[config.mk]
export PLATFORM = asap7
export DESIGN_NAME = krnl_acc_tile_sched
export DESIGN_NICKNAME = d
export VERILOG_FILES = /design/src/rtl/krnl_acc_pkg.sv /design/src/rtl/krnl_acc_tile_ptr.sv /design/src/rtl/krnl_acc_tile_sched.sv
export SDC_FILE = /design/constraint.sdc
export NUM_CORES = 2
export LEC_CHECK = 0
export BUFFER_PORTS_ARGS = -buffer_cell BUFx2_ASAP7_75t_R
export CORE_AREA = 2 2 45.2 45.4
export CORNER = BC
export CTS_BUF_LIST = BUFx4_ASAP7_75t_R BUFx8_ASAP7_75t_R BUFx16f_ASAP7_75t_R
export DETAILED_ROUTE_END_ITERATION = 12
export DIE_AREA = 0 0 47.2 47.4
export PLACE_DENSITY = 0.62
export SKIP_LAST_GASP = 1
export SLEW_MARGIN = 0
export SYNTH_ARGS = -nofsm -noshare
export SYNTH_HDL_FRONTEND = slang
export SYNTH_HIERARCHICAL = 1
export SYNTH_MINIMUM_KEEP_SIZE = 0
export SYNTH_SLANG_ARGS = --single-unit
[constraint.sdc]
# times in ps, capacitances in fF
create_clock -name ACLK -period 910 [get_ports ACLK]
set_clock_uncertainty 5 [all_clocks]
set_input_delay 45.5 -clock ACLK [delete_from_list [all_inputs] [get_ports ACLK]]
set_output_delay 45.5 -clock ACLK [all_outputs]
set_load 5 [all_outputs]
[src/rtl/krnl_acc_pkg.sv]
// Shared types and constants for the convolution accelerator tile sequencer.
package krnl_acc_pkg;

    localparam int ADDR_W = 64;
    localparam int SIZE_W = 32;

    localparam logic RD_SEL_IFM = 1'b0;
    localparam logic RD_SEL_WGT = 1'b1;

    typedef enum logic [3:0] {
        ST_IDLE,
        ST_RD_IFM,
        ST_RD_WGT,
        ST_WAIT_RD,
        ST_COMP,
        ST_WAIT_COMP,
        ST_WR_OFM,
        ST_WAIT_WR,
        ST_NEXT,
        ST_DONE
    } state_t;

    function automatic logic [ADDR_W-1:0] size_to_addr(input logic [SIZE_W-1:0] size);
        return {{(ADDR_W-SIZE_W){1'b0}}, size};
    endfunction

endpackage

[src/rtl/krnl_acc_tile_ptr.sv]
// Per-stream buffer pointers (IFM, WGT, OFM): load from base, advance by tile size.
module krnl_acc_tile_ptr
    import krnl_acc_pkg::*;
(
    input  logic              ACLK,
    input  logic              ARESETn,
    input  logic              load,
    input  logic              advance,
    input  logic [ADDR_W-1:0] ifm_base,
    input  logic [ADDR_W-1:0] wgt_base,
    input  logic [ADDR_W-1:0] ofm_base,
    input  logic [SIZE_W-1:0] ifm_size,
    input  logic [SIZE_W-1:0] wgt_size,
    input  logic [SIZE_W-1:0] ofm_size,
    output logic [ADDR_W-1:0] wgt_ptr,
    output logic [ADDR_W-1:0] ofm_ptr,
    output logic [ADDR_W-1:0] ifm_ptr_adv,
    output logic [ADDR_W-1:0] wgt_ptr_adv
);

    logic [ADDR_W-1:0] base_arr [3];
    logic [SIZE_W-1:0] size_arr [3];
    logic [ADDR_W-1:0] ptr_reg  [3];
    logic [ADDR_W-1:0] ptr_next [3];

    assign base_arr[0] = ifm_base;
    assign base_arr[1] = wgt_base;
    assign base_arr[2] = ofm_base;
    assign size_arr[0] = ifm_size;
    assign size_arr[1] = wgt_size;
    assign size_arr[2] = ofm_size;

    genvar gi;
    generate
        for (gi = 0; gi < 3; gi++) begin : g_ptr
            // Modulo-2^64 wrap is intentional: buffers may straddle the top of the address space.
            assign ptr_next[gi] = ptr_reg[gi] + size_to_addr(size_arr[gi]);

            always_ff @(posedge ACLK) begin
                if (!ARESETn) begin
                    ptr_reg[gi] <= '0;
                end else if (load) begin
                    ptr_reg[gi] <= base_arr[gi];
                end else if (advance) begin
                    ptr_reg[gi] <= ptr_next[gi];
                end
            end
        end
    endgenerate

    assign wgt_ptr     = ptr_reg[1];
    assign ofm_ptr     = ptr_reg[2];
    assign ifm_ptr_adv = ptr_next[0];
    assign wgt_ptr_adv = ptr_next[1];

endmodule

[src/rtl/krnl_acc_tile_sched.sv]
// Tile sequencer: ap_ctrl_chain handshake, per-tile IFM/WGT reads, compute kick and OFM write.
module krnl_acc_tile_sched
    import krnl_acc_pkg::*;
(
    input  logic              ACLK,
    input  logic              ARESETn,
    input  logic              ap_start,
    input  logic              ap_continue,
    output logic              ap_done,
    output logic              ap_idle,
    output logic              ap_ready,
    input  logic [SIZE_W-1:0] cfg_ci,
    input  logic [SIZE_W-1:0] cfg_co,
    input  logic [SIZE_W-1:0] ifm_size,
    input  logic [SIZE_W-1:0] wgt_size,
    input  logic [SIZE_W-1:0] ofm_size,
    input  logic [SIZE_W-1:0] tile_num,
    input  logic [ADDR_W-1:0] ifm_addr_base,
    input  logic [ADDR_W-1:0] wgt_addr_base,
    input  logic [ADDR_W-1:0] ofm_addr_base,
    output logic              rd_cmd_valid,
    input  logic              rd_cmd_ready,
    output logic [ADDR_W-1:0] rd_cmd_addr,
    output logic [SIZE_W-1:0] rd_cmd_len,
    output logic              rd_cmd_sel,
    input  logic              rd_done,
    output logic              comp_start,
    output logic [SIZE_W-1:0] comp_ci,
    output logic [SIZE_W-1:0] comp_co,
    input  logic              comp_done,
    output logic              wr_cmd_valid,
    input  logic              wr_cmd_ready,
    output logic [ADDR_W-1:0] wr_cmd_addr,
    output logic [SIZE_W-1:0] wr_cmd_len,
    input  logic              wr_done
);

    state_t            state_reg;
    logic              ap_done_reg, ap_idle_reg, ap_ready_reg;
    logic              rd_cmd_valid_reg, rd_cmd_sel_reg;
    logic [ADDR_W-1:0] rd_cmd_addr_reg;
    logic [SIZE_W-1:0] rd_cmd_len_reg;
    logic              comp_start_reg;
    logic [SIZE_W-1:0] comp_ci_reg, comp_co_reg;
    logic              wr_cmd_valid_reg;
    logic [ADDR_W-1:0] wr_cmd_addr_reg;
    logic [SIZE_W-1:0] wr_cmd_len_reg;
    logic [SIZE_W-1:0] ifm_size_reg, wgt_size_reg, ofm_size_reg, tile_num_reg;
    logic [SIZE_W-1:0] tile_cnt_reg;
    logic [1:0]        rd_out_reg, rd_out_next;

    logic              rd_hs;
    logic              ptr_load, ptr_adv;
    logic [ADDR_W-1:0] wgt_ptr, ofm_ptr, ifm_ptr_adv, wgt_ptr_adv;

    logic [SIZE_W-1:0] fr_ifm_len, fr_wgt_len;
    logic [ADDR_W-1:0] fr_ifm_addr, fr_wgt_addr;
    state_t            first_state;
    logic              first_valid, first_sel;
    logic [ADDR_W-1:0] first_addr;
    logic [SIZE_W-1:0] first_len;

    assign rd_hs    = rd_cmd_valid_reg & rd_cmd_ready;
    assign ptr_load = (state_reg == ST_IDLE) && ap_start;
    assign ptr_adv  = (state_reg == ST_NEXT);

    krnl_acc_tile_ptr u_ptr (
        .ACLK        (ACLK),
        .ARESETn     (ARESETn),
        .load        (ptr_load),
        .advance     (ptr_adv),
        .ifm_base    (ifm_addr_base),
        .wgt_base    (wgt_addr_base),
        .ofm_base    (ofm_addr_base),
        .ifm_size    (ifm_size_reg),
        .wgt_size    (wgt_size_reg),
        .ofm_size    (ofm_size_reg),
        .wgt_ptr     (wgt_ptr),
        .ofm_ptr     (ofm_ptr),
        .ifm_ptr_adv (ifm_ptr_adv),
        .wgt_ptr_adv (wgt_ptr_adv)
    );

    // Outstanding reads; a coincident handshake and rd_done cancel, and it never underflows.
    always_comb begin
        rd_out_next = rd_out_reg;
        if (rd_hs && !rd_done) begin
            rd_out_next = rd_out_reg + 2'd1;
        end else if (!rd_hs && rd_done && rd_out_reg != 2'd0) begin
            rd_out_next = rd_out_reg - 2'd1;
        end
    end

    // First read of a tile, issued from IDLE (live inputs) or NEXT (advanced pointers); zero sizes are skipped.
    always_comb begin
        fr_ifm_len  = (state_reg == ST_IDLE) ? ifm_size      : ifm_size_reg;
        fr_wgt_len  = (state_reg == ST_IDLE) ? wgt_size      : wgt_size_reg;
        fr_ifm_addr = (state_reg == ST_IDLE) ? ifm_addr_base : ifm_ptr_adv;
        fr_wgt_addr = (state_reg == ST_IDLE) ? wgt_addr_base : wgt_ptr_adv;
        first_state = ST_WAIT_RD;
        first_valid = 1'b0;
        first_sel   = RD_SEL_IFM;
        first_addr  = fr_ifm_addr;
        first_len   = fr_ifm_len;
        if (fr_ifm_len != '0) begin
            first_state = ST_RD_IFM;
            first_valid = 1'b1;
        end else if (fr_wgt_len != '0) begin
            first_state = ST_RD_WGT;
            first_valid = 1'b1;
            first_sel   = RD_SEL_WGT;
            first_addr  = fr_wgt_addr;
            first_len   = fr_wgt_len;
        end
    end

    always_ff @(posedge ACLK) begin
        if (!ARESETn) begin
            state_reg        <= ST_IDLE;
            ap_done_reg      <= 1'b0;
            ap_idle_reg      <= 1'b1;
            ap_ready_reg     <= 1'b0;
            rd_cmd_valid_reg <= 1'b0;
            rd_cmd_sel_reg   <= RD_SEL_IFM;
            rd_cmd_addr_reg  <= '0;
            rd_cmd_len_reg   <= '0;
            comp_start_reg   <= 1'b0;
            comp_ci_reg      <= '0;
            comp_co_reg      <= '0;
            wr_cmd_valid_reg <= 1'b0;
            wr_cmd_addr_reg  <= '0;
            wr_cmd_len_reg   <= '0;
            ifm_size_reg     <= '0;
            wgt_size_reg     <= '0;
            ofm_size_reg     <= '0;
            tile_num_reg     <= '0;
            tile_cnt_reg     <= '0;
            rd_out_reg       <= '0;
        end else begin
            ap_ready_reg   <= 1'b0;
            comp_start_reg <= 1'b0;
            rd_out_reg     <= rd_out_next;
            case (state_reg)
                ST_IDLE: begin
                    if (ap_start) begin
                        ap_ready_reg <= 1'b1;
                        ap_idle_reg  <= 1'b0;
                        comp_ci_reg  <= cfg_ci;
                        comp_co_reg  <= cfg_co;
                        ifm_size_reg <= ifm_size;
                        wgt_size_reg <= wgt_size;
                        ofm_size_reg <= ofm_size;
                        tile_num_reg <= tile_num;
                        tile_cnt_reg <= '0;
                        rd_out_reg   <= '0;
                        if (tile_num == '0) begin
                            state_reg <= ST_DONE;
                        end else begin
                            state_reg        <= first_state;
                            rd_cmd_valid_reg <= first_valid;
                            rd_cmd_sel_reg   <= first_sel;
                            rd_cmd_addr_reg  <= first_addr;
                            rd_cmd_len_reg   <= first_len;
                        end
                    end
                end
                ST_RD_IFM: begin
                    if (rd_cmd_ready) begin
                        if (wgt_size_reg != '0) begin
                            state_reg       <= ST_RD_WGT;
                            rd_cmd_sel_reg  <= RD_SEL_WGT;
                            rd_cmd_addr_reg <= wgt_ptr;
                            rd_cmd_len_reg  <= wgt_size_reg;
                        end else begin
                            state_reg        <= ST_WAIT_RD;
                            rd_cmd_valid_reg <= 1'b0;
                        end
                    end
                end
                ST_RD_WGT: begin
                    if (rd_cmd_ready) begin
                        state_reg        <= ST_WAIT_RD;
                        rd_cmd_valid_reg <= 1'b0;
                    end
                end
                ST_WAIT_RD: begin
                    if (rd_out_next == 2'd0) state_reg <= ST_COMP;
                end
                ST_COMP: begin
                    comp_start_reg <= 1'b1;
                    state_reg      <= ST_WAIT_COMP;
                end
                ST_WAIT_COMP: begin
                    if (comp_done) begin
                        if (ofm_size_reg != '0) begin
                            state_reg        <= ST_WR_OFM;
                            wr_cmd_valid_reg <= 1'b1;
                            wr_cmd_addr_reg  <= ofm_ptr;
                            wr_cmd_len_reg   <= ofm_size_reg;
                        end else begin
                            state_reg <= ST_NEXT;
                        end
                    end
                end
                ST_WR_OFM: begin
                    if (wr_cmd_ready) begin
                        state_reg        <= ST_WAIT_WR;
                        wr_cmd_valid_reg <= 1'b0;
                    end
                end
                ST_WAIT_WR: begin
                    if (wr_done) state_reg <= ST_NEXT;
                end
                ST_NEXT: begin
                    tile_cnt_reg <= tile_cnt_reg + 32'd1;
                    if (tile_cnt_reg + 32'd1 == tile_num_reg) begin
                        state_reg   <= ST_DONE;
                        ap_done_reg <= 1'b1;
                    end else begin
                        state_reg        <= first_state;
                        rd_cmd_valid_reg <= first_valid;
                        rd_cmd_sel_reg   <= first_sel;
                        rd_cmd_addr_reg  <= first_addr;
                        rd_cmd_len_reg   <= first_len;
                    end
                end
                ST_DONE: begin
                    // Continue is only honoured once ap_done is visible to the control slave.
                    if (ap_done_reg && ap_continue) begin
                        state_reg   <= ST_IDLE;
                        ap_done_reg <= 1'b0;
                        ap_idle_reg <= 1'b1;
                    end else begin
                        ap_done_reg <= 1'b1;
                    end
                end
                default: state_reg <= ST_IDLE;
            endcase
        end
    end

    assign ap_done      = ap_done_reg;
    assign ap_idle      = ap_idle_reg;
    assign ap_ready     = ap_ready_reg;
    assign rd_cmd_valid = rd_cmd_valid_reg;
    assign rd_cmd_addr  = rd_cmd_addr_reg;
    assign rd_cmd_len   = rd_cmd_len_reg;
    assign rd_cmd_sel   = rd_cmd_sel_reg;
    assign comp_start   = comp_start_reg;
    assign comp_ci      = comp_ci_reg;
    assign comp_co      = comp_co_reg;
    assign wr_cmd_valid = wr_cmd_valid_reg;
    assign wr_cmd_addr  = wr_cmd_addr_reg;
    assign wr_cmd_len   = wr_cmd_len_reg;

endmodule

==> results.toml <==
[run_status]
violations = "max-slew violations"
status = "finished, violations left"

[clock_network]
cts_buffers = 38
h-tree-depth = 2
cts_buffer_depth = 3
cts_sinks = 621
root_buffer = "BUFx16f"
cts_setup_buffers = 0
clock_latency_ps = 72
cts_resized = 0
hold_buffers = 723
clk_pin_slew_ps = 13
cts_tree = "built"

[power]
total_leakage_power_uw = 0.510
vdd_ir_drop_max_mv = 4.39
p_per_area_nw_per_um2 = 8800

[layout]
finalInstanceArea_um2 = 753
drive_gt1_share_pct = 50.2
instances_no_fill = 6882
n_antenna_cell = 0
num-nets-final = 6851
synthToLayoutAreaGrowth_pct = 16.0
largest_reg_flops = 192

[drt]
viasPerCell = 8.55
postRouteAntennaNets = 0
wl_per_cell_um = 3.35
wirelength_um = 23100
drtIter0Drc = 1487
firstDrtPassIters = 4
num_vias = 58800
post-route-drc-count = 0

[synth]
yosysSeqAreaShare_pct = 27.9
synth_compound_area_share_pct = 33.7
ys_types = 57
synth_comb_area_leader = "compound AO/OA/AOI/OAI gates"
synth_area_um2 = 649
async_reset_ff_share_pct = 0
synth_xor_area_share_pct = 7.82
syn_avg_cell_area_um2 = 0.120
synthesis.nets = 5815
synthFlopType = "DFFHQNx1"
yosys_warnings = 33
ys_ff_latch = 621
syn_inst = 5419
synth_most_common_cell = "AO21x1"
synth_common_cells = "652 x AO21x1, 623 x INVx1, 621 x DFFHQNx1, 393 x BUFx2, 372 x OA211x2"
yosysTopAreaCell = "DFFHQNx1"
synth_top_area_share_pct = 27.9
synthTopCellsByArea = "DFFHQNx1 28%, AO21x1 8.8%, OA211x2 6.7%"
synth_fa_ha_area_share_pct = 0.863
synthSimpleGateAreaFrac_pct = 20.4

[min_path]
hp-class = "in -> reg"
min_delay_path_depth = 4

[floorplanning]
start_util_pct = 34.8
row_count = 160
die_y_um = 47.4
dieArea_um2 = 2240
die_x_um = 47.2
core_um2 = 1860
ioPinCount = 656

[run]
maxCapViolations = 0

[global_routing]
grt_pass1_wl_um = 32500
overflow = 0
m2_usage_pct = 26.4
grt_pass1_vias = 51300
grt.total_usage_pct = 11.6
use_m4_pct = 3.90
grt_max_degree = 156
busiest_layer = "M2"
grt_use_m3_pct = 23.2

[setup_path]
required_ps = 966
critPathKind = "reg -> reg"
worstPathArrival_ps = 698
cp-end-kind = "flip-flop"
reg2reg_depth = 10
cp-start-kind = "flip-flop"
worstPathMaxFanout = 68

[sta]
tightestPinTransition_ps = 395
rsz0062_at_grt = "false"
slew_headroom_pct = -23.6
drv_slew = 95
setup_violations = 0
tns_ps = 0
max_freq_mhz = 1560
fin_crit_ps = 642
hold_violations = 0
fin_crit_sh_pct = 70.5

[placement]
hpwl_um = 16700
post_dp_cell_area_um2 = 681
placement.io_buffers = 655
dp.cells = 6087
gp_congestion = 0.605
[worst paths after layout]
check | start | end | slack [ps]
setup / recovery | state_reg[3] | u_ptr/ptr_reg[2][30] | 268
hold / removal | ifm_addr_base[7] | u_ptr/ptr_reg[0][7] | 8
setup reg to reg | state_reg[3] | u_ptr/ptr_reg[2][30] | 268
hold reg to reg | u_ptr/ptr_reg[0][6] | u_ptr/ptr_reg[0][6] | 36
[metrics by stage]
stage,setup slack (ps),power (µW),hold slack (ps),utilization [%]
5_1_grt,245,6800,4.39,40.4
2_1_floorplan,498,5040,33.5,-
3_3_place_gp,286,5580,35.8,36.5
3_5_place_dp,279,5590,35.3,36.5
6_report,268,6630,7.63,40.4
4_1_cts,279,6580,0.0691,40.3
[worst max-delay path, cell delays in order, from the launching register on]
cell and delay, ps:
DFFHQNx1 71, NAND2x1 23, BUFx3 39, NOR2x2 83, NAND2x2 32, INVx2 26
BUFx3 43, AND2x2 93, BUFx6f 45, AO32x1 44, BUFx2 14
[layout by cell type (no fill, tap or decap), types with 101 or more instances in the layout]
cell / instances
OR3x1: 152
DFFHQNx1: 621
AO21x1: 652
INVx1: 620
AND4x1: 167
OR4x1: 123
XNOR2x2: 248
NAND2x1: 154
OR2x2: 101
OA211x2: 372
AND3x1: 126
NOR2x1: 108
BUFx2: 1376
AND2x2: 355
OA21x2: 328
[cells by family (layout without fill, tap and decap cells)]
group                      Yosys count  after routing
adders and majority gates           41             41
DFF                                621            621
and+or+nand+nor                   1406           1406
buffers and inverters             1069           2131
AOI/OAI and AO/OA                 1966           1966
xor gates and xnor gates           316            316
[layer usage]
layer	routed length, µm	share of wire, %
M4	2790	12
M2	8390	36
M7	0	0
M6	10	0.043
M3	10800	47
M5	1080	4.7
[layout make-up]
cell class | count | area, µm²
Fill cell | 9094 | 1110
Multi-Input combinational cell | 3729 | 408
Sequential cell | 621 | 181
Timing Repair Buffer | 1421 | 106
Inverter | 644 | 28.5
Clock buffer | 48 | 14.6
Tap cell | 401 | 11.7
Clock inverter | 18 | 2.78
[power breakdown]
group          total, µW  leakage (µW)  internal [µW]  switching [µW]
registers           1770         0.101           1540             234
logic               3950         0.393           1940            2010
clock network        905        0.0164            470             435
Note: power is estimated with default switching activity, not from simulation.
